$ cat src/rtl/sc_regcounter_ctrl_pkg.sv
// Shared definitions for the counter sequencing controller: state codes
// and the active levels of the low-true strobes and requests.
package sc_regcounter_ctrl_pkg;

  localparam int STATE_WIDTH = 2;

  typedef logic [STATE_WIDTH-1:0] state_t;

  localparam state_t ST_IDLE  = 2'b00;
  localparam state_t ST_CLEAR = 2'b01;
  localparam state_t ST_RUN   = 2'b10;
  localparam state_t ST_HOLD  = 2'b11;

  // Levels of the _InLow / _OutLow signals.
  localparam logic LOW_ACTIVE   = 1'b0;
  localparam logic LOW_INACTIVE = 1'b1;

endpackage

$ cat src/rtl/sc_regcounter_ctrl_prescaler_tick.sv
// Modulo-PRESCALE cycle counter that marks the increment strobe cycle.
// Holds its value while disabled and returns to zero on a sync clear.
module sc_prescaler_tick #(
  parameter int PRESCALE = 4
) (
  input  logic clk,
  input  logic rst_n,
  input  logic en,
  input  logic clr,
  output logic strobe_o
);

  localparam int CW = (PRESCALE > 1) ? $clog2(PRESCALE) : 1;
  localparam logic [CW-1:0] LAST = CW'(PRESCALE - 1);

  logic [CW-1:0] cnt_q;
  logic [CW-1:0] cnt_d;

  // Next count: clear wins, otherwise advance and wrap when enabled.
  always_comb begin
    cnt_d = cnt_q;
    if (clr) begin
      cnt_d = '0;
    end else if (en) begin
      cnt_d = (cnt_q == LAST) ? '0 : cnt_q + CW'(1);
    end
  end

  // Count register.
  always_ff @(posedge clk or negedge rst_n) begin
    if (!rst_n) begin
      cnt_q <= '0;
    end else begin
      cnt_q <= cnt_d;
    end
  end

  assign strobe_o = (cnt_q == LAST);

endmodule

$ cat src/rtl/sc_regcounter_ctrl.sv
// Sequencing controller for the 8-bit up-counter register: clears it,
// paces its increment strobes, wraps it at a terminal value and counts
// wraps with saturation.
module sc_regcounter_ctrl
  import sc_regcounter_ctrl_pkg::*;
#(
  parameter int DATAWIDTH = 8,
  parameter int PRESCALE  = 4,
  parameter int WRAPWIDTH = 4
) (
  input  logic                 SC_RegCOUNTERCTRL_CLOCK_50,
  input  logic                 SC_RegCOUNTERCTRL_RESET_InLow,
  input  logic                 SC_RegCOUNTERCTRL_start_InLow,
  input  logic                 SC_RegCOUNTERCTRL_pause_InLow,
  input  logic [DATAWIDTH-1:0] SC_RegCOUNTERCTRL_limit_InBUS,
  input  logic [DATAWIDTH-1:0] SC_RegCOUNTERCTRL_count_InBUS,
  output logic                 SC_RegCOUNTERCTRL_load_OutLow,
  output logic                 SC_RegCOUNTERCTRL_clear_OutHigh,
  output logic                 SC_RegCOUNTERCTRL_tick_OutHigh,
  output logic [1:0]           SC_RegCOUNTERCTRL_state_OutBUS,
  output logic [WRAPWIDTH-1:0] SC_RegCOUNTERCTRL_wraps_OutBUS
);

  logic clk;
  logic rst_n;
  assign clk   = SC_RegCOUNTERCTRL_CLOCK_50;
  assign rst_n = SC_RegCOUNTERCTRL_RESET_InLow;

  state_t               state_q, state_d;
  logic [DATAWIDTH-1:0] limit_q, limit_d;
  logic [WRAPWIDTH-1:0] wraps_q, wraps_d;

  logic start_req;
  logic pause_req;
  logic start_acc;
  logic presc_last;
  logic presc_en;
  logic presc_clr;
  logic strobe_cycle;
  logic at_limit;
  logic wrap_cycle;
  logic inc_cycle;

  // A start with a zero terminal value is meaningless and is dropped;
  // CLEAR always proceeds to RUN so start is not honoured there.
  assign start_req = (SC_RegCOUNTERCTRL_start_InLow == LOW_ACTIVE);
  assign pause_req = (SC_RegCOUNTERCTRL_pause_InLow == LOW_ACTIVE);
  assign start_acc = start_req && (SC_RegCOUNTERCTRL_limit_InBUS != '0) &&
                     (state_q != ST_CLEAR);

  // Prescaler advances in every RUN cycle except one that restarts;
  // it is frozen in HOLD and zeroed while in CLEAR.
  assign presc_en  = (state_q == ST_RUN) && !start_acc;
  assign presc_clr = (state_q == ST_CLEAR);

  sc_prescaler_tick #(
    .PRESCALE (PRESCALE)
  ) u_prescaler (
    .clk      (clk),
    .rst_n    (rst_n),
    .en       (presc_en),
    .clr      (presc_clr),
    .strobe_o (presc_last)
  );

  // Restart and pause both take precedence over a strobe in the same cycle.
  // The >= test also catches a readback that has overshot or is corrupt.
  assign strobe_cycle = (state_q == ST_RUN) && presc_last && !start_acc && !pause_req;
  assign at_limit     = (SC_RegCOUNTERCTRL_count_InBUS >= limit_q);
  assign wrap_cycle   = strobe_cycle && at_limit;
  assign inc_cycle    = strobe_cycle && !at_limit;

  // Next-state, terminal latch and saturating wrap count.
  always_comb begin
    state_d = state_q;
    limit_d = limit_q;
    wraps_d = wraps_q;
    case (state_q)
      ST_IDLE: begin
        if (start_acc) begin
          state_d = ST_CLEAR;
          limit_d = SC_RegCOUNTERCTRL_limit_InBUS;
        end
      end
      ST_CLEAR: begin
        state_d = ST_RUN;
        wraps_d = '0;
      end
      ST_RUN: begin
        if (start_acc) begin
          state_d = ST_CLEAR;
          limit_d = SC_RegCOUNTERCTRL_limit_InBUS;
        end else if (pause_req) begin
          state_d = ST_HOLD;
        end else if (wrap_cycle && (wraps_q != '1)) begin
          wraps_d = wraps_q + WRAPWIDTH'(1);
        end
      end
      ST_HOLD: begin
        if (start_acc) begin
          state_d = ST_CLEAR;
          limit_d = SC_RegCOUNTERCTRL_limit_InBUS;
        end else if (!pause_req) begin
          state_d = ST_RUN;
        end
      end
      default: begin
        state_d = ST_IDLE;
      end
    endcase
  end

  // Controller registers; reset drops straight back to IDLE.
  always_ff @(posedge clk or negedge rst_n) begin
    if (!rst_n) begin
      state_q <= ST_IDLE;
      limit_q <= '0;
      wraps_q <= '0;
    end else begin
      state_q <= state_d;
      limit_q <= limit_d;
      wraps_q <= wraps_d;
    end
  end

  // Strobe decode; load and clear are exclusive by construction since
  // inc_cycle and wrap_cycle cannot both be true and neither occurs in CLEAR.
  always_comb begin
    SC_RegCOUNTERCTRL_load_OutLow   = inc_cycle ? LOW_ACTIVE : LOW_INACTIVE;
    SC_RegCOUNTERCTRL_clear_OutHigh = (state_q == ST_CLEAR) || wrap_cycle;
    SC_RegCOUNTERCTRL_tick_OutHigh  = wrap_cycle;
    SC_RegCOUNTERCTRL_state_OutBUS  = state_q;
    SC_RegCOUNTERCTRL_wraps_OutBUS  = wraps_q;
  end

endmodule

$ cat config.mk
export PLATFORM = asap7
export DESIGN_NAME = sc_regcounter_ctrl
export DESIGN_NICKNAME = d
export VERILOG_FILES = /design/src/rtl/sc_regcounter_ctrl_pkg.sv /design/src/rtl/sc_regcounter_ctrl_prescaler_tick.sv /design/src/rtl/sc_regcounter_ctrl.sv
export SDC_FILE = /design/constraint.sdc
export NUM_CORES = 1
export LEC_CHECK = 0
export BUFFER_PORTS_ARGS = -buffer_cell BUFx2_ASAP7_75t_R
export CAP_MARGIN = 0
export CORE_MARGIN = 1
export CORE_UTILIZATION = 57
export CORNER = WC
export DETAILED_ROUTE_END_ITERATION = 8
export PLACE_DENSITY = 0.85
export SYNTH_ARGS = -nofsm -noshare
export SYNTH_HDL_FRONTEND = slang
export SYNTH_SLANG_ARGS = --single-unit
$ cat constraint.sdc
# times in ps, capacitances in fF
create_clock -name SC_RegCOUNTERCTRL_CLOCK_50 -period 1111 [get_ports SC_RegCOUNTERCTRL_CLOCK_50]
set_input_delay 55.55 -clock SC_RegCOUNTERCTRL_CLOCK_50 [delete_from_list [all_inputs] [get_ports SC_RegCOUNTERCTRL_CLOCK_50]]
set_output_delay 55.55 -clock SC_RegCOUNTERCTRL_CLOCK_50 [all_outputs]
set_load 1 [all_outputs]
==> results.sh <==
export IMPL_fin_skew_ps=4.804
export IMPL_p_sw_frac=0.3753
export IMPL_report_final_hold_viol_count=0
export IMPL_grt_max_degree=18
export IMPL_drcViolationCount=0
export IMPL_power_frac_seq=0.404
export IMPL_cts_tree="done"
export IMPL_synth_seq_cells=16
export IMPL_yosys_area_share_simple=0.2179
export IMPL_finalCriticalPeriod_ps=498.4
export IMPL_multiInputGateArea_um2=7.348
export IMPL_ctsResizeCount=0
export IMPL_dieArea_um2=49.98
export IMPL_cts_root_buf="BUFx2"
export IMPL_cpPeakStageDelay_ps=115
export IMPL_core_area_um2=24.41
export IMPL_worstMarginPinSlew_ps=107.6
export IMPL_rows=18
export IMPL_synth_area_um2=14.65
export IMPL_critPathTopFamily="compound AO/OA/AOI/OAI gates"
export IMPL_synth_comb_area_leader="compound AO/OA/AOI/OAI gates"
export IMPL_p_per_area_nw_per_um2=3051
export IMPL_ys_flop_type="DFFASRHQNx1"
export IMPL_crit_type="reg2out"
export IMPL_switchingPower_mw=0.02090
export IMPL_gp_congestion=0.5058
export IMPL_ys_types=30
export IMPL_pin_count=29
export IMPL_vdd_ir_drop_max_mv=1.710
export IMPL_drtAntennaViolNets=0
export IMPL_final_net_count=169
export IMPL_numCtsBuffers=3
export IMPL_die_w_um=7.070
export IMPL_crit_buf_inv=1
export IMPL_regArea_um2=6.065
export IMPL_synth_compound_area_frac=0.2328
export IMPL_path_cells="XOR2x2 -> OA211x2 -> AOI21x1 -> OAI21x1 -> OR3x1 -> BUFx2"
export IMPL_path_max_fanout=7
export IMPL_relSlewSlack=0.6636
export IMPL_drtPass1Iterations=2
export IMPL_slew_violations=0
export IMPL_clkTransAtPathRegs_ps=43
export IMPL_end_kind="output port"
export IMPL_p_comb_frac=0.441
export IMPL_arrival_ps=443
export IMPL_portBuffers=28
export IMPL_p_clk_frac=0.155
export IMPL_crit_path_start="limit_q[7]$_DFFE_PN0P_"
export IMPL_num_vias=1109
export IMPL_start_util=0.6004
export IMPL_clockBufferDepth=2
export IMPL_wl_per_cell_um=1.408
export IMPL_wl_um=259
export IMPL_synth_adder_area_share=0.01791
export IMPL_layout_drive_gt1_share=0.3784
export IMPL_total_leakage_power_nw=170.7
export IMPL_hpwl_um=207.3
export IMPL_avgSynthCellArea_um2=0.1382
export IMPL_whs_ps=17.80
export IMPL_setup_ws_ps=612.6
export IMPL_dp_slack_ps=691.6
export IMPL_drt_iter0_drc=21
export IMPL_setup_viol=0
export IMPL_fmax_mhz=2007
export IMPL_status="finished clean"
export IMPL_synth_async_reset_ratio=1.000
export IMPL_grt_pass1_wl_um=442
export IMPL_hold_class="in2reg"
export IMPL_vias_per_cell=6.027
export IMPL_fillers=133
export IMPL_internal_power_mw=0.03463
export IMPL_critPathRequiredTime_ps=1055
export IMPL_die_h_um=7.070
export IMPL_diodes=0
export IMPL_overflow=0
export IMPL_rr_startpoint="limit_q[7]$_DFFE_PN0P_"
export IMPL_finalCritPeriodShare=0.4486
export IMPL_ys_seq_area_frac=0.4139
export IMPL_tns_ps=0
export IMPL_ys_warn_count=1
export IMPL_hp_start="SC_RegCOUNTERCTRL_limit_InBUS[2]"
export IMPL_area_growth_pct=24.58
export IMPL_clk_insertion_delay_late_ps=63
export IMPL_grtUsageTotal=0.06744
export IMPL_h_tree_depth=1
export IMPL_rsz0062_at_grt="no"
export IMPL_synth_xor_area_frac=0.03284
export IMPL_grt_pass1_vias=1093
export IMPL_drv_cap=0
export IMPL_crit_path_top_delay_cell="DFFASRHQNx1"
export IMPL_cts_sinks=16
export IMPL_synth_cells=106
export IMPL_startpoint_type="flip-flop"
[routing by layer]
layer	vias up	wire length, um	track usage
M1	432	-	-
M2	588	91	0.1436
M3	69	125	0.1333
M4	20	24	0.02254
M5	0	18	0.03242
M6	0	0	0
M7	-	0	0
[cell type report]
type,instances,share of cell area
multi-input cells,70,0.4026
clock buffers,4,0.02157
well taps,36,0.05751
tie cells,16,0.03834
repair buffers,29,0.1158
flip-flops and latches,16,0.3323
inverters,13,0.03195
[repair_timing]
item	4_1_cts	5_1_grt
setup buffers	0	0
hold buffers	1	0
hold endpoints to repair	16	0
[final timing paths]
kind | endpoint | slack (ps) | cells after the start
worst max-delay path | SC_RegCOUNTERCTRL_load_OutLow | 613 | 6
worst min-delay path | limit_q[2]$_DFFE_PN0P_ | 18 | 2
worst max register to register | SC_RegCOUNTERCTRL_wraps_OutBUS[2]$_DFFE_PN0P_ | 694 | 6
worst min register to register | SC_RegCOUNTERCTRL_state_OutBUS[1]$_DFFE_PN0P_ | 109 | 1
max in group asynchronous | limit_q[5]$_DFFE_PN0P_ | 1061 | 2
min in group asynchronous | u_prescaler.cnt_q[1]$_DFFE_PN0P_ | 18 | 2
[logic make-up (layout without fill, tap and decap cells)]
kind of cell	after synthesis	count (layout)
other cells	1	16
simple gates	33	33
xor+xnor	3	3
compound gates	32	32
fa+ha+maj	2	2
buf+inv	19	46
flops	16	16
[cell usage after synthesis (3+ instances only)]
cell type    instances  share of area
NAND2x1              6          0.036
AO32x1               3          0.024
OR4x1                4          0.028
AND2x2               5          0.030
OA21x2               3          0.021
DFFASRHQNx1         16           0.41
NOR2x1              10          0.060
AO21x1              13          0.078
INVx1               12          0.036
OA211x2              5          0.040
OAI21x1              3          0.024
[layout by cell type, fill, tap and decap left out, drive strengths merged, types with 3 or more instances in the layout]
| master | synthesis | final |
|---|---|---|
| BUF | 6 | 33 |
| DFFASRHQN | 16 | 16 |
| TIEHI | 1 | 16 |
| AO21 | 13 | 13 |
| INV | 13 | 13 |
| NOR2 | 11 | 11 |
| NAND2 | 6 | 6 |
| AND2 | 6 | 6 |
| OA211 | 5 | 5 |
| OR4 | 5 | 5 |
| OA21 | 3 | 3 |
| OAI21 | 3 | 3 |
| AO32 | 3 | 3 |
[stage by stage]
| step | total power [mW] | util | cells | area, um^2 |
|---|---|---|---|---|
| 2_1_floorplan | 0.04376 | - | 121 | 15.31 |
| 4_1_cts | 0.05592 | 0.7479 | 184 | 18.25 |
| 3_3_place_gp | 0.04687 | 0.7288 | 179 | 17.79 |
| 3_5_place_dp | 0.04730 | 0.7288 | 179 | 17.79 |
| 5_1_grt | 0.05815 | 0.7479 | 184 | 18.25 |
| 6_report | 0.05570 | 0.7479 | 184 | 18.25 |
[state kept, by name, indices dropped and copies added, names as in the netlist]
register	flops
u_prescaler.cnt_q	2
SC_RegCOUNTERCTRL_wraps_OutBUS	4
SC_RegCOUNTERCTRL_state_OutBUS	2
limit_q	8
[power by group through the flow]
stage	clock network [mW]	logic, mW	registers [mW]
finish	0.00862	0.0246	0.0225
global route	0.00926	0.0259	0.0230
CTS	0.00877	0.0246	0.0225
detailed placement	0	0.0244	0.0229
global placement	0	0.0242	0.0227
floorplan	0	0.0221	0.0216
Power figures use the tool's default switching activity.
